This design was run with modified .lib files in place of the original ASAP7 PDK's. Gate delays, capacitances and power were changed (see the excerpt below), so these are not the results of the original ASAP7. The PDK's .lef, .gds and wire RC files are unchanged.

## src/rtl/saph_ch_uninterp_pkg.sv

```systemverilog
// Shared definitions for the channel un-interpolator: FSM state type and default width.
package saph_pkg;

  localparam int SAPH_CH_W = 8;

  typedef enum logic [1:0] {
    IDLE = 2'd0,
    CALC = 2'd1,
    DONE = 2'd2
  } saph_uninterp_state_t;

endpackage

```

## src/rtl/saph_udiv_seq.sv

```systemverilog
// Generic bit-serial restoring divider, MSB-first, one quotient bit per cycle.
// The upper DVS_W bits of the dividend must be smaller than the divisor so the quotient fits Q_W bits.
module saph_udiv_seq #(
  parameter int DVD_W = 16,
  parameter int DVS_W = 8,
  parameter int Q_W   = 8
) (
  input  logic             clk,
  input  logic             rst_n,
  input  logic             start_i,
  input  logic [DVD_W-1:0] dividend_i,
  input  logic [DVS_W-1:0] divisor_i,
  output logic             busy_o,
  output logic             done_o,
  output logic [Q_W-1:0]   quotient_o
);

  localparam int CNT_W = $clog2(Q_W + 1);

  logic [DVS_W:0]   rem_q, rem_d;
  logic [Q_W-1:0]   low_q, low_d;
  logic [DVS_W-1:0] dvs_q, dvs_d;
  logic [CNT_W-1:0] cnt_q, cnt_d;
  logic             busy_q, busy_d;
  logic [DVS_W:0]   trial_s;
  logic             fits_s;
  logic [Q_W-1:0]   low_next_s;

  // Low register shifts dividend bits out at the top and quotient bits in at the bottom.
  always_comb begin
    trial_s    = {rem_q[DVS_W-1:0], low_q[Q_W-1]};
    fits_s     = (trial_s >= {1'b0, dvs_q});
    low_next_s = {low_q[Q_W-2:0], fits_s};
    rem_d      = rem_q;
    low_d      = low_q;
    dvs_d      = dvs_q;
    cnt_d      = cnt_q;
    busy_d     = busy_q;
    if (busy_q) begin
      rem_d  = fits_s ? (trial_s - {1'b0, dvs_q}) : trial_s;
      low_d  = low_next_s;
      cnt_d  = cnt_q - CNT_W'(1);
      busy_d = (cnt_q != CNT_W'(1));
    end else if (start_i) begin
      rem_d  = {1'b0, dividend_i[DVD_W-1:Q_W]};
      low_d  = dividend_i[Q_W-1:0];
      dvs_d  = divisor_i;
      cnt_d  = CNT_W'(Q_W);
      busy_d = 1'b1;
    end else begin
      busy_d = 1'b0;
    end
  end

  // Divider state registers.
  always_ff @(posedge clk or negedge rst_n) begin
    if (!rst_n) begin
      rem_q  <= {(DVS_W+1){1'b0}};
      low_q  <= {Q_W{1'b0}};
      dvs_q  <= {DVS_W{1'b0}};
      cnt_q  <= {CNT_W{1'b0}};
      busy_q <= 1'b0;
    end else begin
      rem_q  <= rem_d;
      low_q  <= low_d;
      dvs_q  <= dvs_d;
      cnt_q  <= cnt_d;
      busy_q <= busy_d;
    end
  end

  // Done fires during the final iteration; quotient_o then already includes the last bit.
  assign busy_o     = busy_q;
  assign done_o     = busy_q && (cnt_q == CNT_W'(1));
  assign quotient_o = low_next_s;

endmodule

```

## src/rtl/saph_ch_uninterp.sv

```systemverilog
// Inverse channel interpolator: finds coeff so that lerp(from, to, coeff) lands on value.
// Define SAPH_CH_UNINTERP_ROUND_EN for round-to-nearest division; default build truncates.
module saph_ch_uninterp
  import saph_pkg::*;
#(
  parameter int CH_W = SAPH_CH_W
) (
  input  logic            clk,
  input  logic            rst_n,
  input  logic            in_valid,
  output logic            in_ready,
  input  logic [CH_W-1:0] from,
  input  logic [CH_W-1:0] to,
  input  logic [CH_W-1:0] value,
  output logic            out_valid,
  input  logic            out_ready,
  output logic [CH_W-1:0] coeff
);

  saph_uninterp_state_t state_q, state_d;
  logic                 in_ready_q, in_ready_d;
  logic                 out_valid_q, out_valid_d;
  logic [CH_W-1:0]      coeff_q, coeff_d;

  logic [CH_W-1:0]      d_s, n_s;
  logic                 underflow_s;
  logic [2*CH_W-1:0]    dividend_s;
  logic                 div_start_s, div_busy_s, div_done_s;
  logic [CH_W-1:0]      quot_s, mapped_s;

  // Fold descending ranges onto an ascending distance so one divider serves both directions.
  always_comb begin
    if (to >= from) begin
      d_s         = to - from;
      n_s         = value - from;
      underflow_s = (value < from);
    end else begin
      d_s         = from - to;
      n_s         = from - value;
      underflow_s = (value > from);
    end
  end

`ifdef SAPH_CH_UNINTERP_ROUND_EN
  assign dividend_s = {n_s, 1'b0, d_s[CH_W-1:1]};
`else
  assign dividend_s = {n_s, {CH_W{1'b0}}};
`endif

  // Undo the forward interpolator's +coeff[MSB] bias.
  assign mapped_s = quot_s - {{(CH_W-1){1'b0}}, quot_s[CH_W-1]};

  saph_udiv_seq #(
    .DVD_W (2*CH_W),
    .DVS_W (CH_W),
    .Q_W   (CH_W)
  ) u_div (
    .clk        (clk),
    .rst_n      (rst_n),
    .start_i    (div_start_s),
    .dividend_i (dividend_s),
    .divisor_i  (d_s),
    .busy_o     (div_busy_s),
    .done_o     (div_done_s),
    .quotient_o (quot_s)
  );

  // Handshake FSM with shortcut results resolved in the accept cycle.
  always_comb begin
    state_d     = state_q;
    coeff_d     = coeff_q;
    div_start_s = 1'b0;
    case (state_q)
      IDLE: begin
        if (in_valid && in_ready_q) begin
          if ((d_s == {CH_W{1'b0}}) || underflow_s) begin
            state_d = DONE;
            coeff_d = {CH_W{1'b0}};
          end else if (n_s >= d_s) begin
            state_d = DONE;
            coeff_d = {CH_W{1'b1}};
          end else begin
            state_d     = CALC;
            div_start_s = 1'b1;
          end
        end else begin
          state_d = IDLE;
        end
      end
      CALC: begin
        if (div_done_s) begin
          state_d = DONE;
          coeff_d = mapped_s;
        end else if (div_busy_s) begin
          state_d = CALC;
        end else begin
          state_d = IDLE;
        end
      end
      DONE: begin
        if (out_ready) begin
          state_d = IDLE;
        end else begin
          state_d = DONE;
        end
      end
      default: begin
        state_d = IDLE;
      end
    endcase
    in_ready_d  = (state_d == IDLE);
    out_valid_d = (state_d == DONE);
  end

  // FSM and registered handshake outputs.
  always_ff @(posedge clk or negedge rst_n) begin
    if (!rst_n) begin
      state_q     <= IDLE;
      in_ready_q  <= 1'b1;
      out_valid_q <= 1'b0;
      coeff_q     <= {CH_W{1'b0}};
    end else begin
      state_q     <= state_d;
      in_ready_q  <= in_ready_d;
      out_valid_q <= out_valid_d;
      coeff_q     <= coeff_d;
    end
  end

  assign in_ready  = in_ready_q;
  assign out_valid = out_valid_q;
  assign coeff     = coeff_q;

endmodule

```

## config.mk

```make
export PLATFORM = asap7
export DESIGN_NAME = saph_ch_uninterp
export DESIGN_NICKNAME = d
export VERILOG_FILES = /design/src/rtl/saph_ch_uninterp_pkg.sv /design/src/rtl/saph_udiv_seq.sv /design/src/rtl/saph_ch_uninterp.sv
export SDC_FILE = /design/constraint.sdc
export NUM_CORES = 1
export LEC_CHECK = 0
export ABC_AREA = 1
export BC_NLDM_LIB_FILES = /design/modified/asap7sc7p5t_AO_RVT_FF_nldm_211120.lib /design/modified/asap7sc7p5t_INVBUF_RVT_FF_nldm_220122.lib /design/modified/asap7sc7p5t_OA_RVT_FF_nldm_211120.lib /design/modified/asap7sc7p5t_SIMPLE_RVT_FF_nldm_211120.lib /design/modified/asap7sc7p5t_SEQ_RVT_FF_nldm_220123.lib
export BUFFER_PORTS_ARGS = -buffer_cell BUFx2_ASAP7_75t_R
export CORE_MARGIN = 1.2
export CORE_UTILIZATION = 53
export CORNER = BC
export DETAILED_ROUTE_END_ITERATION = 10
export GPL_TIMING_DRIVEN = 0
export HOLD_SLACK_MARGIN = 6.0
export PLACE_DENSITY = 0.8
export SLEW_MARGIN = 40
export SYNTH_ARGS = -nofsm -noshare
export SYNTH_HDL_FRONTEND = slang
export SYNTH_HIERARCHICAL = 1
export SYNTH_MINIMUM_KEEP_SIZE = 0
export SYNTH_SLANG_ARGS = --single-unit
```

## constraint.sdc

```tcl
# times in ps, capacitances in fF
create_clock -name clk -period 233 [get_ports clk]
set_input_delay 23.3 -clock clk [delete_from_list [all_inputs] [get_ports clk]]
set_output_delay 23.3 -clock clk [all_outputs]
set_load 5 [all_outputs]
```

## asap7_excerpts/config.mk

```make
# From asap7/config.mk (excerpt)
# The design's config.mk overrides what is set with ?=.
export DONT_USE_CELLS          = *x1p*_ASAP7* *xp*_ASAP7*
export DONT_USE_CELLS          += SDF* ICG*
export PLACE_DENSITY ?= 0.60
export MIN_ROUTING_LAYER       ?= M2
export MIN_CLK_ROUTING_LAYER   ?= M4
export MAX_ROUTING_LAYER       ?= M7
```

## asap7_excerpts/tech.lef

```lef
# From asap7/lef/asap7_tech_1x_201209.lef (excerpt)
LAYER M2
  TYPE ROUTING ;
  DIRECTION HORIZONTAL ;
  WIDTH 0.018 ;
  PITCH 0.045 0.036 ;
END M2
LAYER M3
  TYPE ROUTING ;
  DIRECTION VERTICAL ;
  PITCH 0.036 ;
  WIDTH 0.018 ;
END M3
LAYER M4
  TYPE ROUTING ;
  DIRECTION HORIZONTAL ;
  PITCH 0.048 ;
  WIDTH 0.024 ;
END M4
LAYER M5
  TYPE ROUTING ;
  DIRECTION VERTICAL ;
  PITCH 0.048 ;
  WIDTH 0.024 ;
END M5
LAYER M6
  TYPE ROUTING ;
  DIRECTION HORIZONTAL ;
  PITCH 0.064 ;
  WIDTH 0.032 ;
END M6
LAYER M7
  TYPE ROUTING ;
  DIRECTION VERTICAL ;
  PITCH 0.064 ;
  WIDTH 0.032 ;
  TYPE ROUTING ;
  DIRECTION VERTICAL ;
END M7
# From asap7/lef/asap7sc7p5t_28_R_1x_220121a.lef (excerpt)
SITE asap7sc7p5t
  CLASS CORE ;
  SIZE 0.054 BY 0.270 ;
END asap7sc7p5t
```

## asap7_excerpts/setRC.tcl

```tcl
# From asap7/setRC.tcl (excerpt)
# kohm/um and fF/um, for estimates until the routed wires are extracted.
set_layer_rc -layer M2 -resistance 4.62311E-02 -capacitance 1.84542E-01
set_layer_rc -layer M3 -resistance 3.63251E-02 -capacitance 1.53955E-01
set_layer_rc -layer M4 -resistance 2.03083E-02 -capacitance 1.89434E-01
set_layer_rc -layer M5 -resistance 1.93005E-02 -capacitance 1.71593E-01
set_layer_rc -layer M6 -resistance 1.18619E-02 -capacitance 1.76146E-01
set_layer_rc -layer M7 -resistance 1.25311E-02 -capacitance 1.47030E-01
set_wire_rc -signal -resistance 3.23151E-02 -capacitance 1.73323E-01
set_wire_rc -clock -resistance 5.13971E-02 -capacitance 1.44549E-01
```

## asap7_excerpts/modified/cells.lib

```liberty
/* Modified .lib (not the original ASAP7 values) */
/* Excerpt of the modified library that the flow read. Cells: for some kinds of gate, the type with
   the most total area after synthesis of the first run. It also covers part of the worst setup path
   after synthesis of the first run. Delay tables are given for some arcs of that path, cut to the
   rows and columns near its slews and loads. Where several tables fit an arc's edges, the slowest
   sets its delay; tables that set no delay on this path are left out. Further tables are examples,
   with their first few index points only. All files have the units and conditions of the first.
   Other cells, attributes and tables are omitted. */
/* /design/modified/asap7sc7p5t_AO_RVT_FF_nldm_211120.lib (modified) */
library (asap7sc7p5t_AO_RVT_FF_nldm_211120) {
  delay_model : table_lookup;
  capacitive_load_unit (1,ff);
  leakage_power_unit : "1pW";
  time_unit : "1ps";
  voltage_unit : "1V";
  nom_voltage : 0.77;
  lu_table_template (delay_template_7x7_x1) {
    variable_1 : input_net_transition;
    variable_2 : total_output_net_capacitance;
  }
  cell (AOI21x1_ASAP7_75t_R) {
    area : 0.11664;
    leakage_power () {
      value : 65.442;
    }
    pin (Y) {
      direction : output;
      function : "(!A1 * !B) + (!A2 * !B)";
      timing () {
        related_pin : "B";
        timing_sense : negative_unate;
        timing_type : combinational;
        when : "(A1 * !A2)";
        cell_rise (delay_template_7x7_x1) {
          index_1 ("5, 10");
          index_2 ("0.36, 0.72");
          values ( \
            "3.29112, 3.78713", \
            "4.02501, 4.52229" \
          );
        }
      }
    }
    pin (A1) {
      direction : input;
      capacitance : 1.50015;
      rise_capacitance : 1.48017;
      fall_capacitance : 1.50015;
    }
    pin (A2) {
      direction : input;
      capacitance : 1.31862;
      rise_capacitance : 1.3175;
      fall_capacitance : 1.31862;
    }
    pin (B) {
      direction : input;
      capacitance : 1.50236;
      rise_capacitance : 1.50236;
      fall_capacitance : 1.49935;
    }
  }
}
/* /design/modified/asap7sc7p5t_INVBUF_RVT_FF_nldm_220122.lib (modified) */
library (asap7sc7p5t_INVBUF_RVT_FF_nldm_211120) {
  lu_table_template (delay_template_7x7_x1) {
    variable_1 : input_net_transition;
    variable_2 : total_output_net_capacitance;
  }
  cell (BUFx12f_ASAP7_75t_R) {
    area : 0.26244;
    pin (Y) {
      direction : output;
      function : "A";
      timing () {
        related_pin : "A";
        timing_sense : positive_unate;
        timing_type : combinational;
        cell_rise (delay_template_7x7_x1) {
          index_1 ("5, 10, 20, 40");
          index_2 ("5.76, 11.52, 23.04, 46.08");
          values ( \
            "6.35553, 7.35961, 9.09565, 12.2542", \
            "7.17665, 8.17852, 9.91305, 13.0747", \
            "8.52028, 9.5337, 11.2756, 14.4443", \
            "10.3617, 11.3919, 13.1632, 16.355" \
          );
        }
      }
    }
    pin (A) {
      direction : input;
      capacitance : 2.39361;
      rise_capacitance : 2.39361;
      fall_capacitance : 2.38916;
    }
  }
  cell (BUFx2_ASAP7_75t_R) {
    area : 0.0729;
    leakage_power () {
      value : 83.4995;
    }
    pin (Y) {
      direction : output;
      function : "A";
    }
    pin (A) {
      direction : input;
      capacitance : 0.530879;
      rise_capacitance : 0.530879;
      fall_capacitance : 0.53057;
    }
  }
  cell (INVx1_ASAP7_75t_R) {
    area : 0.04374;
    leakage_power () {
      value : 30.9854;
    }
    pin (Y) {
      direction : output;
      function : "!A";
      timing () {
        related_pin : "A";
        timing_sense : negative_unate;
        timing_type : combinational;
        cell_fall (delay_template_7x7_x1) {
          index_1 ("5, 10");
          index_2 ("2.88, 5.76");
          values ( \
            "9.24288, 15.5792", \
            "10.8012, 17.0759" \
          );
        }
      }
    }
    pin (A) {
      direction : input;
      capacitance : 0.765762;
      rise_capacitance : 0.765719;
      fall_capacitance : 0.765762;
    }
  }
}
/* /design/modified/asap7sc7p5t_OA_RVT_FF_nldm_211120.lib (modified) */
library (asap7sc7p5t_OA_RVT_FF_nldm_211120) {
  lu_table_template (delay_template_7x7_x1) {
    variable_1 : input_net_transition;
    variable_2 : total_output_net_capacitance;
  }
  power_lut_template (power_template_7x7_x1) {
    variable_1 : input_transition_time;
    variable_2 : total_output_net_capacitance;
  }
  cell (OAI21x1_ASAP7_75t_R) {
    area : 0.11664;
    leakage_power () {
      value : 91.5746;
    }
    pin (Y) {
      direction : output;
      function : "(!A1 * !A2) + (!B)";
      timing () {
        related_pin : "A2";
        timing_sense : negative_unate;
        timing_type : combinational;
        cell_rise (delay_template_7x7_x1) {
          index_1 ("5, 10");
          index_2 ("1.44, 2.88");
          values ( \
            "5.03521, 6.99287", \
            "5.6718, 7.63815" \
          );
        }
      }
      internal_power () {
        related_pin : "B";
        when : "(!A1 * A2)";
        rise_power (power_template_7x7_x1) {
          index_1 ("5, 10");
          index_2 ("0.72, 1.44, 2.88");
          values ( \
            "0.407981, 0.41587, 0.426842", \
            "0.39853, 0.40329, 0.413348" \
          );
        }
      }
    }
    pin (A1) {
      direction : input;
      capacitance : 1.32595;
      rise_capacitance : 1.32595;
      fall_capacitance : 1.31066;
    }
    pin (A2) {
      direction : input;
      capacitance : 1.15444;
      rise_capacitance : 1.15304;
      fall_capacitance : 1.15444;
    }
    pin (B) {
      direction : input;
      capacitance : 1.47541;
      rise_capacitance : 1.47475;
      fall_capacitance : 1.47541;
    }
  }
}
/* /design/modified/asap7sc7p5t_SIMPLE_RVT_FF_nldm_211120.lib (modified) */
library (asap7sc7p5t_SIMPLE_RVT_FF_nldm_250407) {
  lu_table_template (delay_template_7x7) {
    variable_1 : input_net_transition;
    variable_2 : total_output_net_capacitance;
  }
  power_lut_template (power_template_7x7) {
    variable_1 : input_transition_time;
    variable_2 : total_output_net_capacitance;
  }
  cell (AND2x2_ASAP7_75t_R) {
    area : 0.08748;
    pin (Y) {
      direction : output;
      function : "(A * B)";
      timing () {
        related_pin : "A";
        timing_sense : positive_unate;
        timing_type : combinational;
        cell_rise (delay_template_7x7) {
          index_1 ("5, 10");
          index_2 ("1.44, 2.88, 5.76");
          values ( \
            "8.50268, 9.9586, 12.4701", \
            "9.07021, 10.5247, 13.0329" \
          );
        }
      }
    }
    pin (A) {
      direction : input;
      capacitance : 0.531595;
      rise_capacitance : 0.531595;
      fall_capacitance : 0.520982;
    }
    pin (B) {
      direction : input;
      capacitance : 0.54239;
      rise_capacitance : 0.541571;
      fall_capacitance : 0.54239;
    }
  }
  cell (AND3x1_ASAP7_75t_R) {
    area : 0.08748;
    cell_leakage_power : 33.5308;
    leakage_power () {
      value : 33.5308;
    }
    pin (Y) {
      direction : output;
      function : "(A * B * C)";
    }
    pin (A) {
      direction : input;
      capacitance : 0.614123;
      rise_capacitance : 0.613277;
      fall_capacitance : 0.614123;
    }
    pin (B) {
      direction : input;
      capacitance : 0.5757;
      rise_capacitance : 0.5757;
      fall_capacitance : 0.565199;
    }
    pin (C) {
      direction : input;
      capacitance : 0.606692;
      rise_capacitance : 0.606692;
      fall_capacitance : 0.595469;
    }
  }
  cell (FAx1_ASAP7_75t_R) {
    area : 0.20412;
    cell_leakage_power : 94.5295;
    leakage_power () {
      value : 94.5295;
    }
    pin (CON) {
      direction : output;
      function : "(!A * !B) + (!A * !CI) + (!B * !CI)";
      timing () {
        related_pin : "B";
        timing_sense : negative_unate;
        timing_type : combinational;
        when : "(A * !CI)";
        cell_fall (delay_template_7x7) {
          index_1 ("20, 40");
          index_2 ("0.72, 1.44");
          values ( \
            "11.3595, 13.4892", \
            "14.2203, 16.9752" \
          );
        }
      }
    }
    pin (SN) {
      direction : output;
      function : "(A * B * !CI) + (A * !B * CI) + (!A * B * CI) + (!A * !B * !CI)";
    }
    pin (A) {
      direction : input;
      capacitance : 2.22718;
      rise_capacitance : 2.22718;
      fall_capacitance : 2.22513;
    }
    pin (B) {
      direction : input;
      capacitance : 2.44376;
      rise_capacitance : 2.44019;
      fall_capacitance : 2.44376;
    }
    pin (CI) {
      direction : input;
      capacitance : 1.79991;
      rise_capacitance : 1.79745;
      fall_capacitance : 1.79991;
    }
  }
  cell (NAND2x1_ASAP7_75t_R) {
    area : 0.08748;
    cell_leakage_power : 35.7812;
    leakage_power () {
      value : 35.7812;
    }
    pin (Y) {
      direction : output;
      function : "(!A) + (!B)";
      timing () {
        related_pin : "A";
        timing_sense : negative_unate;
        timing_type : combinational;
        cell_rise (delay_template_7x7) {
          index_1 ("5, 10, 20");
          index_2 ("0.72, 1.44, 2.88");
          values ( \
            "5.81621, 7.3179, 10.237", \
            "7.04549, 8.55615, 11.4951", \
            "9.22072, 11.0182, 14.073" \
          );
        }
      }
    }
    pin (A) {
      direction : input;
      capacitance : 1.20846;
      rise_capacitance : 1.20846;
      fall_capacitance : 1.17075;
    }
    pin (B) {
      direction : input;
      capacitance : 1.21022;
      rise_capacitance : 1.20841;
      fall_capacitance : 1.21022;
    }
  }
  cell (NOR2x1_ASAP7_75t_R) {
    area : 0.08748;
    cell_leakage_power : 23.3952;
    leakage_power () {
      value : 23.3952;
    }
    pin (Y) {
      direction : output;
      function : "(!A * !B)";
      internal_power () {
        related_pin : "B";
        rise_power (power_template_7x7) {
          index_1 ("5, 10, 20");
          index_2 ("0.72, 1.44, 2.88");
          values ( \
            "0.501188, 0.512771, 0.522086", \
            "0.488311, 0.497916, 0.510574", \
            "0.486035, 0.490909, 0.498981" \
          );
        }
      }
    }
    pin (A) {
      direction : input;
      capacitance : 1.1766;
      rise_capacitance : 1.13697;
      fall_capacitance : 1.1766;
    }
    pin (B) {
      direction : input;
      capacitance : 1.19253;
      rise_capacitance : 1.19253;
      fall_capacitance : 1.19041;
    }
  }
  cell (NOR2x2_ASAP7_75t_R) {
    area : 0.1458;
    pin (Y) {
      direction : output;
      function : "(!A * !B)";
      timing () {
        related_pin : "A";
        timing_sense : negative_unate;
        timing_type : combinational;
        cell_rise (delay_template_7x7) {
          index_1 ("5, 10, 20");
          index_2 ("1.44, 2.88");
          values ( \
            "3.41485, 4.37895", \
            "4.01575, 5.0134", \
            "4.79169, 5.98505" \
          );
        }
      }
    }
    pin (A) {
      direction : input;
      capacitance : 2.27697;
      rise_capacitance : 2.20188;
      fall_capacitance : 2.27697;
    }
    pin (B) {
      direction : input;
      capacitance : 2.40471;
      rise_capacitance : 2.40471;
      fall_capacitance : 2.40015;
    }
  }
  cell (OR2x2_ASAP7_75t_R) {
    area : 0.08748;
    cell_leakage_power : 96.1191;
    leakage_power () {
      value : 96.1191;
    }
    pin (Y) {
      direction : output;
      function : "(A) + (B)";
      timing () {
        related_pin : "A";
        timing_sense : positive_unate;
        timing_type : combinational;
        cell_rise (delay_template_7x7) {
          index_1 ("5, 10");
          index_2 ("1.44, 2.88, 5.76");
          values ( \
            "7.28469, 8.48589, 10.6035", \
            "8.08064, 9.27874, 11.4002" \
          );
        }
      }
    }
    pin (A) {
      direction : input;
      capacitance : 0.729131;
      rise_capacitance : 0.713119;
      fall_capacitance : 0.729131;
    }
    pin (B) {
      direction : input;
      capacitance : 0.726493;
      rise_capacitance : 0.726493;
      fall_capacitance : 0.725768;
    }
  }
  cell (TIEHIx1_ASAP7_75t_R) {
    area : 0.04374;
    cell_leakage_power : 0.691877;
    leakage_power () {
      value : 0.691877;
    }
    pin (H) {
      direction : output;
      function : "1";
    }
  }
  cell (XOR2x2_ASAP7_75t_R) {
    area : 0.16038;
    cell_leakage_power : 126.176;
    leakage_power () {
      value : 126.176;
    }
    pin (Y) {
      direction : output;
      function : "(A * !B) + (!A * B)";
      timing () {
        related_pin : "A";
        timing_sense : non_unate;
        timing_type : combinational;
        cell_rise (delay_template_7x7) {
          index_1 ("5, 10, 20");
          index_2 ("1.44, 2.88");
          values ( \
            "12.6743, 14.0928", \
            "13.4794, 14.9001", \
            "14.8795, 16.3015" \
          );
        }
      }
    }
    pin (A) {
      direction : input;
      capacitance : 0.836494;
      rise_capacitance : 0.771724;
      fall_capacitance : 0.836494;
    }
    pin (B) {
      direction : input;
      capacitance : 0.908662;
      rise_capacitance : 0.908662;
      fall_capacitance : 0.903168;
    }
  }
}
/* /design/modified/asap7sc7p5t_SEQ_RVT_FF_nldm_220123.lib (modified) */
library (asap7sc7p5t_SEQ_RVT_FF_nldm_220123) {
  lu_table_template (delay_template_7x7) {
    variable_1 : input_net_transition;
    variable_2 : total_output_net_capacitance;
  }
  power_lut_template (passive_power_template_7x1) {
    variable_1 : input_transition_time;
  }
  cell (DFFASRHQNx1_ASAP7_75t_R) {
    area : 0.37908;
    leakage_power () {
      value : 167.79;
    }
    pin (QN) {
      direction : output;
      function : "IQN";
      timing () {
        related_pin : "CLK";
        timing_sense : non_unate;
        timing_type : rising_edge;
        cell_rise (delay_template_7x7) {
          index_1 ("5, 10");
          index_2 ("0.72, 1.44, 2.88");
          values ( \
            "22.5358, 24.6902, 28.2463", \
            "23.46, 25.6206, 29.1784" \
          );
        }
      }
    }
    pin (CLK) {
      direction : input;
      capacitance : 0.538373;
      rise_capacitance : 0.538373;
      fall_capacitance : 0.538165;
      internal_power () {
        when : "(!D * !RESETN * !SETN * !QN)";
        rise_power (passive_power_template_7x1) {
          index_1 ("5, 10, 20");
          values ( \
            "0.291015, 0.286804, 0.282726" \
          );
        }
      }
    }
    pin (D) {
      direction : input;
      capacitance : 0.667069;
      rise_capacitance : 0.667069;
      fall_capacitance : 0.663947;
    }
    pin (RESETN) {
      direction : input;
      capacitance : 0.859113;
      rise_capacitance : 0.859113;
      fall_capacitance : 0.856324;
    }
    pin (SETN) {
      direction : input;
      capacitance : 1.24597;
      rise_capacitance : 1.24346;
      fall_capacitance : 1.24597;
    }
    ff (IQN,IQNN) {
      clear : "!SETN";
      clocked_on : "CLK";
      next_state : "!D";
      preset : "!RESETN";
    }
  }
}
```

# results with the modified .lib
---- Yosys cells after proc, flatten, opt, wreduce, memory -nomap -nowiden ----
Cells that the tools add are included.
word-level totals
  input bits .............................. 28
  register bits after elaboration ......... 41
  logic and storage cells ................. 68
  output and inout port bits .............. 10
cells by class
  mux-type cells .......................... 28
  bitwise operators ....................... 1
  equality and inequality tests ........... 8
  $lt $le $gt $ge ......................... 5
  add/sub/neg operators ................... 7
  reductions and logical operators ........ 10
operators by type and width
  kind                                                                      number
  8-bit two-way mux                                                         11
  8-bit subtractor                                                          5
  8-bit >= comparator                                                       2
  8-bit one-hot mux with 2 select lines                                     1
  2-bit two-way mux                                                         5
  9-bit by 8-bit >= comparator with 1-bit output                            1
  8-bit greater-than comparator                                             1
  8-bit zero test                                                           1
  8-bit less-than comparator                                                1
  1-bit two-way mux                                                         8
  4-bit two-way mux                                                         2
  8-bit by 1-bit subtractor with 8-bit output                               1
  2-bit one-hot mux with 3 select lines                                     1
  2-bit == test (second input constant)                                     2
  4-bit by 1-bit == test with 1-bit output (second input constant)          1
  2-bit zero test                                                           2
  2-bit inequality test (second input constant)                             2
  4-bit by 1-bit inequality test with 1-bit output (second input constant)  1
  4-bit AND reduction                                                       1
  2-bit nonzero test                                                        2
  4-bit by 1-bit subtractor with 4-bit output (second input constant)       1
  3-bit inequality test (second input constant)                             1
  2-bit by 1-bit == test with 1-bit output (second input constant)          1
  1-bit logical AND                                                         2
  3 further kinds                                                           3

---- Depth between registers and ports, before layout ----
Gate-level depths: netlist of the first run.
  depth in word-level cells ............... 9
  depth in mapped cells ................... 22
  mapped depth without buffers ............ 20

---- Modules after synthesis ----
Netlist of the first run, hierarchy kept.
modules (own cells, without submodules)
  module            cells an instance  seq. area each (µm²)  times used  area each (µm²)
  saph_ch_uninterp  435                4.170                 1           46.102
  saph_udiv_seq     223                10.993                1           30.122

---- Least setup slack after synthesis of the first run ----
OpenSTA, ideal clock, no wires.
  kind .................................... input -> register
  start point ............................. input to[1]
  end point ............................... register u_div.cnt_q[3]
  stages on the path ...................... 21
  setup slack ............................. 8.9 ps
  required time ........................... 224.1 ps
  buffers on the path ..................... 2
  library setup time ...................... 8.9 ps
  data arrival time ....................... 215.3 ps
  cell sequence ........................... INVx1 FAx1 INVx1 NOR2x1 OAI21x1 NOR2x2 NOR2x2 BUFx12f NOR3x2 OAI21x1 AO21x1 OAI21x1 INVx2 OAI21x1 NOR2x2 AND2x2 BUFx2 AND2x2 INVx1 AND3x1 AOI21x1
between the ends
  word-level cells in the longest chain between the ends .. 8
  elaborated cells on any way between the ends .. 14
  classes of those cells .................. add/sub (2); order compare (2); mux (7); reduce/logical (3)
RTL lines
  what                                                           RTL line                                        RTL
  from (decl)                                                    saph_ch_uninterp.sv:13                          input logic [CH_W-1:0] to,
  8-bit subtractor, or another cell as far along                 saph_ch_uninterp.sv:38                          d_s = from - to;
  8-bit two-way mux                                              saph_ch_uninterp.sv:33                          if (to >= from) begin
  8-bit >= comparator / 8-bit zero test (equally long branches)  saph_ch_uninterp.sv:79, saph_ch_uninterp.sv:76
  1-bit two-way mux / 1-bit logical OR (equally long branches)   saph_ch_uninterp.sv:79, saph_ch_uninterp.sv:76
  1-bit two-way mux *                                            saph_ch_uninterp.sv:76                          if ((d_s == {CH_W{1'b0}}) || underflow_s) begin
  1-bit two-way mux *                                            saph_ch_uninterp.sv:75                          if (in_valid && in_ready_q) begin
  1-bit two-way mux *                                            saph_ch_uninterp.sv:73                          case (state_q)
  via div_start_s                                                saph_ch_uninterp.sv:28                          logic div_start_s, div_busy_s, div_done_s;
  2-bit nonzero test (no line) *                                 --
  to (signal assigned)                                           saph_udiv_seq.sv:61                             cnt_q <= {CNT_W{1'b0}};
  to (signal assigned)                                           saph_udiv_seq.sv:67                             cnt_q <= cnt_d;
  to (decl)                                                      saph_udiv_seq.sv:23                             logic [CNT_W-1:0] cnt_q, cnt_d;
Mark *: on every way through the listed nets, which the timed path passes. The rest lies on a longest branch.
A chain may end at the register's enable or synchronous reset.

---- Final worst setup path of the first run ----
  start point ............................. input from[0]
  end point ............................... register u_div.rem_q[2]
between the ends
  word-level cells in the longest chain between the ends .. 8
  elaborated cells on any way between the ends .. 20
  classes of those cells .................. add/sub (4); order compare (4); mux (9); reduce/logical (3)
RTL lines
  what                                                           RTL line                                        RTL
  from (decl)                                                    saph_ch_uninterp.sv:12                          input logic [CH_W-1:0] from,
  8-bit subtractor, or another cell as far along                 saph_ch_uninterp.sv:39                          n_s = from - value;
  8-bit two-way mux                                              saph_ch_uninterp.sv:33
  8-bit >= comparator / 8-bit zero test (equally long branches)  saph_ch_uninterp.sv:79, saph_ch_uninterp.sv:76
  1-bit two-way mux / 1-bit logical OR (equally long branches)   saph_ch_uninterp.sv:79, saph_ch_uninterp.sv:76
  1-bit two-way mux *                                            saph_ch_uninterp.sv:76
  1-bit two-way mux *                                            saph_ch_uninterp.sv:75
  1-bit two-way mux *                                            saph_ch_uninterp.sv:73
  via div_start_s                                                saph_ch_uninterp.sv:28
  2-bit nonzero test (no line) *                                 --
  to (signal assigned)                                           saph_udiv_seq.sv:58                             rem_q <= {(DVS_W+1){1'b0}};
  to (signal assigned)                                           saph_udiv_seq.sv:64                             rem_q <= rem_d;
  to (decl)                                                      saph_udiv_seq.sv:20                             logic [DVS_W:0] rem_q, rem_d;
Mark *: on every way through the listed nets, which the timed path passes. The rest lies on a longest branch. The select of a mux whose other input is x is not followed.

---- Cells and area after synthesis of the first run, for the excerpt's cell types ----
instances and area
  cell type         number  area (µm²)
  DFFASRHQNx1       40      15.163
  NOR2x1            137     11.985
  OAI21x1           80      9.331
  XOR2x2            43      6.896
  INVx1             101     4.418
  AOI21x1           35      4.082
  NAND2x1           30      2.624
  NOR2x2            12      1.750
  AND3x1            15      1.312
  BUFx2             17      1.239
  AND2x2            11      0.962
  FAx1              3       0.612
  OR2x2             5       0.437
  BUFx12f           1       0.262
  TIEHIx1           2       0.087
  other types (21)  126     15.061
  all cells         658     76.224

---- Cell delays on the worst setup path before layout of the first run ----
OpenSTA, ideal clock, no wires.
start of the path
  kind .................................... input -> register
  arrival at the input port ............... 23.3 ps
arcs
  cell type  arc     edge in and out  slew at the input (ps)  fanout  load (fF)  cell delay (ps)
  INVx1      A->Y    fall->rise       0.0                     3       6.07       16.8
  FAx1       B->CON  rise->fall       35.6                    1       0.77       13.8
  INVx1      A->Y    fall->rise       16.5                    3       3.45       15.5
  NOR2x1     A->Y    rise->fall       22.6                    1       1.31       6.6
  OAI21x1    A1->Y   fall->rise       7.2                     4       5.56       11.0
  NOR2x2     B->Y    rise->fall       19.8                    8       12.10      11.7
  NOR2x2     B->Y    fall->rise       17.8                    5       7.71       9.2
  BUFx12f    A->Y    rise->rise       14.2                    10      15.85      9.4
  NOR3x2     A->Y    rise->fall       7.0                     2       2.31       4.3
  OAI21x1    A2->Y   fall->rise       7.9                     2       2.23       6.5
  AO21x1     A1->Y   rise->rise       10.3                    1       1.47       7.8
  OAI21x1    B->Y    rise->fall       6.0                     2       2.98       6.0
  INVx2      A->Y    fall->rise       9.4                     1       1.47       5.8
  OAI21x1    B->Y    rise->fall       6.7                     1       2.28       5.4
  NOR2x2     A->Y    fall->rise       8.0                     3       2.60       4.6
  AND2x2     A->Y    rise->rise       6.0                     1       0.53       7.7
  BUFx2      A->Y    rise->rise       3.4                     7       4.56       9.2
  AND2x2     B->Y    rise->rise       8.9                     6       3.44       11.0
  INVx1      A->Y    rise->fall       8.3                     7       4.99       14.9
  AND3x1     C->Y    fall->fall       24.6                    1       1.50       11.0
  AOI21x1    B->Y    fall->rise       5.9                     1       0.67       3.8
at the end point
  data arrival time ....................... 215.3 ps
  required time ........................... 224.1 ps
  setup slack ............................. 8.9 ps

# results with the modified .lib
==> results_dict.tcl, run 1 <==
set metrics [dict create \
    status "finished clean" \
    required_ps 247 \
    drv_cap 0 \
    critPathKind "primary input to flop" \
    worst_r2r_path_depth 16 \
    clk_pin_slew_worst_paths_ps 12 \
    use_m4_pct 1.41 \
    core_um2 139 \
    p_per_area_nw_per_um2 34200 \
    start_kind "primary input" \
    gr-usage-m3_pct 20.1 \
    critical-path-top-delay-family "simple AND/OR/NAND/NOR gates" \
    syn_area_um2 76.2 \
    final_common_cell "NOR2x1" \
    port_buffers 32 \
    cp.buffers_inverters 6 \
    nNetsFinal 774 \
    antenna_left 0 \
    holdBufCountCts 0 \
    synth.top_cell.area_share_pct 19.9 \
    cts_sinks 40 \
    synthDistinctLibCells 36 \
    grt_max_degree 41 \
    clkLatencyLatePin_ps 24 \
    hp-class "primary input to async pin" \
    leakage_nw 35.0 \
    die_h_um 14.4 \
    fmax_mhz 4450 \
    cp.depth 22 \
    cpPeakStageDelay_ps 17 \
    avgSynthCellArea_um2 0.116 \
    die_x_um 14.4 \
    grt_pass1_wl_um 2370 \
    place.gp.congestion 0.514 \
    clk_path_buf_depth 2 \
    cts_tree "built" \
    htree_levels 2 \
    gr-total-overflow 0 \
    final_layout_size_suffix_gt1_share_pct 23.0 \
    slowest_stage "BUFx2" \
    slew_headroom_pct 64.4 \
    arrival_ps 238 \
    drc 0 \
    power.total_mw 2.87 \
    ys_warn_count 33 \
    final_cell_mix "NOR2x1, INVx1, OAI21x1" \
    dieArea_um2 207 \
    worst_path_most_repeated_cell "NOR2x1" \
    grt_pass1_vias 5346 \
    start_util_pct 55.0 \
    min_period_ps 225 \
    cts-buffers-inserted 5 \
    period_share_pct 96.4 \
    fin_worst_skew_ps 2.50 \
    path_cells "BUFx2 -> INVx1 -> NOR2x1 -> FAx1 -> INVx1 -> NOR2x1 -> OAI21x1 -> NOR2x2 -> NOR2x2 -> BUFx12f -> NOR2x1 -> NOR2x1 -> XOR2x1 -> NAND2x1 -> NOR3x1 -> NOR2x2 -> AND2x2 -> BUFx2 -> AND2x2 -> BUFx2 -> AOI22x1 -> OAI21x1" \
    rsz0062_at_grt "no" \
    via_per_inst 6.49 \
    yosysTopAreaCell "DFFASRHQNx1" \
    drt_iter0_drc 45 \
    netlist_instances 658 \
    io_pins 38 \
    num_rows 43 \
    worst_pin_slew_ps 114 \
    grt.busiest_layer "M3" \
    num_antenna_cells 0 \
    final-setup-viol-count 0 \
    firstDrtPassIters 3 \
    wirelength_um 1400 \
    track_usage_pct 8.44 \
    netlist_top_cells_area "DFFASRHQNx1, NOR2x1, OAI21x1, XOR2x2, INVx1" \
    cp-end-kind "flop" \
    finalHoldViolCount 0 \
    area_growth_pct 10.2 \
    wl_per_cell_um 1.69 \
    cp_max_fo 10 \
    vdd_drop_max_uv 11200 \
    whs_ps 4.02 \
    ys_seq_elements 40 \
    nFillCells 724 \
    dp_hpwl_um 1210 \
    num_vias 5389 \
    root_buffer "BUFx4" \
    m2_usage_pct 17.1 \
    yosysSeqAreaShare_pct 19.9 \
    report.final.slew_viol_count 0 \
]
logic make-up (layout without fill, tap and decap cells):
kind of cell / after synthesis / in the layout / share of synthesized area, %
fa+ha+maj: 4 / 4 / 0.976
simple gates: 232 / 232 / 29.6
xor+xnor: 60 / 60 / 12.7
other cells: 3 / 48 / 0.172
flops: 40 / 40 / 19.9
buf+inv: 132 / 173 / 9.30
compound gates: 187 / 187 / 27.4
power by group:
| part | switching [mW] | leakage (nW) | internal [mW] |
|---|---|---|---|
| Clock | 0.0994 | 0.573 | 0.0612 |
| Combinational | 1.30 | 30.3 | 0.907 |
| Sequential | 0.104 | 4.13 | 0.401 |
final cells by class:
cell class / instances / area [µm²] / share of cell area, %
clock inverters: 2 / 0.175 / 0.208
well taps: 86 / 2.51 / 2.99
multi-input cells: 483 / 53.8 / 64.1
flip-flops and latches: 40 / 15.2 / 18.1
repair buffers: 33 / 2.42 / 2.88
clock buffers: 6 / 0.627 / 0.747
plain buffers: 26 / 2.39 / 2.85
inverters: 106 / 4.74 / 5.64
tie cells: 48 / 2.10 / 2.50
synthesized netlist by cell type, drive strengths merged:
cell and instances:
OR5 1, AOI211 1, XOR2 46, AND2 11, TIEHI 2, DFFASRHQN 40, OA21 8, NAND3 1
OA211 1, OR4 1, OR2 5, NAND2 31, AND3 15, NOR3 17, AOI21 35, OAI21 80
OAI22 1, FA 3, AO21 44, BUF 26, AOI22 8, TIELO 1, NOR2 149, XNOR2 14
AO22 9, INV 106, AND5 1, MAJ 1
stage by stage:
step / area [µm²] / util (%) / instances / setup TNS (ps) / setup WS [ps]
after CTS: 83.8 / 60.5 / 829 / 0 / 3.88
after floorplan: 78.2 / - / 703 / 0 / 8.88
after detailed placement: 83.0 / 59.9 / 821 / -503 / -24.6
final: 84.0 / 60.6 / 830 / 0 / 8.33
after global routing: 84.0 / 60.6 / 830 / 0 / 1.10
after global placement: 83.0 / 59.9 / 821 / -382 / -20.2
layer usage:
layer,wire [µm],up-vias
M5,24,0
M3,797,203
M1,-,2199
M2,495,2966
M6,0,0
M7,0,-
M4,86,21
registers in the layout (all words and copies together), names as in the netlist:
signal,count
coeff,8
u_div/dvs_q,8
u_div/low_q,8
u_div/rem_q,8
u_div/cnt_q,4
in_ready,1
out_valid,1
state_q,1
u_div/busy_o,1
final timing paths:
check / endpoint / slack [ps] / startpoint
max: u_div/rem_q[2] / 8 / from[0]
min: u_div/rem_q[0] / 4 / rst_n
max reg2reg: coeff[6] / 56 / u_div/rem_q[0]
min reg2reg: u_div/cnt_q[2] / 23 / u_div/cnt_q[2]
max in group asynchronous: in_ready / 183 / rst_n
min in group clk: state_q[0] / 18 / in_valid
timing repair:
action	4_1_cts	5_1_grt
endpoints found under the setup margin	1	17
setup buffers	0	1
cloned	0	0
gates resized for setup	1	2
Power figures use the tool's default switching activity.
==> run 2, diff against run 1 <==
- ABC_AREA: 1 -> unset
- CORE_UTILIZATION: 53 -> 54
- CTS_CLUSTER_DIAMETER: unset -> 10
- PLACE_DENSITY: 0.8 -> 0.82
# results with the modified .lib
==> results_dict.tcl, run 2 <==
set metrics [dict create \
    whs_ps 12.1 \
    via_per_inst 7.14 \
    slowest_stage "MAJx2" \
    vdd_drop_max_uv 19900 \
    io_pins 38 \
    wl_m4_um 118 \
    cts_sinks 40 \
    core_um2 124 \
    clk_path_buf_depth 2 \
    min_period_ps 228 \
    final-setup-viol-count 0 \
    die_h_um 13.7 \
    p_seq_share_pct 20.0 \
    pre_cts_slack_ps -22.4 \
    num_antenna_cells 0 \
    holdBufCountCts 0 \
    m3_length_um 717 \
    grt_max_degree 41 \
    critPathKind "primary input to flop" \
    dp_hpwl_um 1090 \
    dp_cells 712 \
    grt_pass1_vias 4816 \
    ys_seq_elements 40 \
    clk_pin_slew_worst_paths_ps 11 \
    stdcell_count 720 \
    dieArea_um2 186 \
    power.internal_mw 1.40 \
    required_ps 247 \
    worst_pin_slew_ps 90.0 \
    leakage_nw 34.8 \
    cp_max_fo 10 \
    slew_headroom_pct 71.9 \
    nFillCells 664 \
    ys_warn_count 33 \
    regArea_um2 15.2 \
    setup_slack_ps 5.07 \
    yosysSeqAreaShare_pct 22.2 \
    port_buffers 33 \
    drt_iter0_drc 86 \
    synth-main-ff-cell "DFFASRHQNx1" \
    p_sw_share_pct 45.5 \
    rsz0062_at_grt "yes" \
    final_core_util_pct 61.6 \
    final_cell_mix "INVx1, BUFx2, NAND2x1" \
    clkLatencyLatePin_ps 23 \
    start_kind "primary input" \
    htree_levels 2 \
    wl_per_cell_um 1.83 \
    finalHoldViolCount 0 \
    area_growth_pct 11.4 \
    m2_length_um 458 \
    final_layout_size_suffix_gt1_share_pct 39.3 \
    num_vias 5141 \
    synthArstFlopShare_pct 100 \
    r2r_start "u_div/dvs_q[2]" \
    synthDistinctLibCells 51 \
    yosysTopAreaCell "DFFASRHQNx1" \
    regToRegSetupSlack_ps 40 \
    status "finished clean" \
    place.gp.congestion 0.569 \
    avgSynthCellArea_um2 0.124 \
    root_buffer "BUFx4" \
    syn_area_um2 68.4 \
    fin_worst_skew_ps 1.65 \
    final_common_cell "INVx1" \
    drv_cap 0 \
    report.final.slew_viol_count 0 \
    grt_pass1_wl_um 2160 \
    num_rows 41 \
    synth_common_cells "INVx1, NAND2x1, AO21x1, DFFASRHQNx1, AND2x2" \
    path_cells "BUFx2 -> INVx2 -> AND2x2 -> FAx1 -> MAJx2 -> OA211x2 -> BUFx6f -> BUFx12f -> OR3x1 -> AND3x1 -> OA33x2 -> AO222x2 -> AO221x1 -> AO21x1 -> BUFx6f -> NOR2x2 -> BUFx6f -> BUFx6f -> BUFx4f -> AND3x1 -> AO21x1" \
    hp-class "primary input to async pin" \
    netlist_instances 552 \
    yosysMostFrequentCell "INVx1" \
    r2r_end "coeff[6]" \
    cts-buffers-inserted 5 \
    switchingPower_mw 1.17 \
    cpPeakStageDelay_ps 18 \
    worst_path_most_repeated_cell "BUFx6f" \
    cts_tree "built" \
    netlist_top_cells_area "DFFASRHQNx1, XNOR2x2, NAND2x1, AO21x1, INVx1" \
    p_comb_share_pct 74.4 \
    synth.top_cell.area_share_pct 22.2 \
    power.total_mw 2.58 \
    firstDrtPassIters 4 \
    worst_r2r_path_depth 13 \
    period_share_pct 97.8 \
    drc 0 \
    gr-total-overflow 0 \
    wirelength_um 1320 \
    p_per_area_nw_per_um2 33800 \
    fmax_mhz 4390 \
    die_x_um 13.7 \
    start_util_pct 55.3 \
    clockPowerShare_pct 5.6 \
    antenna_left 0 \
    arrival_ps 242 \
    cp-end-kind "flop" \
    multiInputGateArea_um2 45.8 \
    track_usage_pct 8.79 \
    nNetsFinal 669 \
]
## run 2: cell families (layout without fill, tap and decap cells)
family                   after synthesis  after routing  share of synthesized area (%)
AND/OR/NAND/NOR                      158            158                           21.7
XOR/XNOR                              47             47                           11.1
flip-flops                            40             40                           22.2
AO/OA/AOI/OAI                        168            168                           30.2
other                                  3             48                          0.192
adder cells (fa/ha/maj)               19             19                           3.97
buffers and inverters                117            158                           10.7
## run 2: timing repair
item	4_1_cts	5_1_grt
pin swaps	0	4
setup buffers	0	1
gates resized for setup	0	4
endpoints found under the setup margin	1	27
hold endpoints to repair	0	0
## run 2: through the flow
| step | cell area, µm² | setup TNS [ps] |
|---|---|---|
| 4_1_cts | 76.0 | -0.272 |
| 3_5_place_dp | 75.3 | -477 |
| 5_1_grt | 76.2 | -0.809 |
| 6_report | 76.2 | 0 |
| 3_3_place_gp | 75.3 | -419 |
| 2_1_floorplan | 70.5 | 0 |
## run 2: power by group through the flow
stage | Sequential, mW | Clock (mW) | Combinational (mW)
finish | 0.515 | 0.143 | 1.92
global route | 0.523 | 0.151 | 1.99
CTS | 0.515 | 0.144 | 1.91
detailed placement | 0.520 | 0 | 1.90
global placement | 0.516 | 0 | 1.88
floorplan | 0.501 | 0 | 1.72
## run 2: worst max path at each step
stage	start	end	slack, ps	cells after the start
final	to[0]	u_div/dvs_q[5]	5	21
after global routing	to[0]	u_div/dvs_q[5]	-0.6	21
after CTS	to[0]	u_div/cnt_q[2]	-0.3	20
after detailed placement	to[0]	u_div/cnt_q[2]	-22	20
after global placement	to[0]	u_div/dvs_q[5]	-20	21
after floorplan	from[0]	u_div/dvs_q[5]	0.7	20
## run 2: worst max-delay path: cells and delay by family
kind / cells / cell delay (ps)
AO/OA/AOI/OAI: 6 / 63
adder cells (fa/ha/maj): 2 / 34
buffers and inverters: 8 / 65
AND/OR/NAND/NOR: 5 / 48
## run 2: layer usage
layer	track usage, %	up-vias	part of all wire (%)
M7	0	-	0
M6	0	0	0
M5	1.58	0	1.9
M4	1.89	21	8.9
M3	20.4	271	54
M2	18.3	2830	35
M1	-	2019	-
## run 2: final cells by class
cell class,count,share of cell area [%]
Buffer,39,5.13
Clock buffer,5,0.670
Clock inverter,2,0.191
Inverter,78,4.77
Multi-Input combinational cell,392,60.2
Sequential cell,40,19.9
Tap cell,82,3.14
Tie cell,48,2.76
Timing Repair Buffer,34,3.27
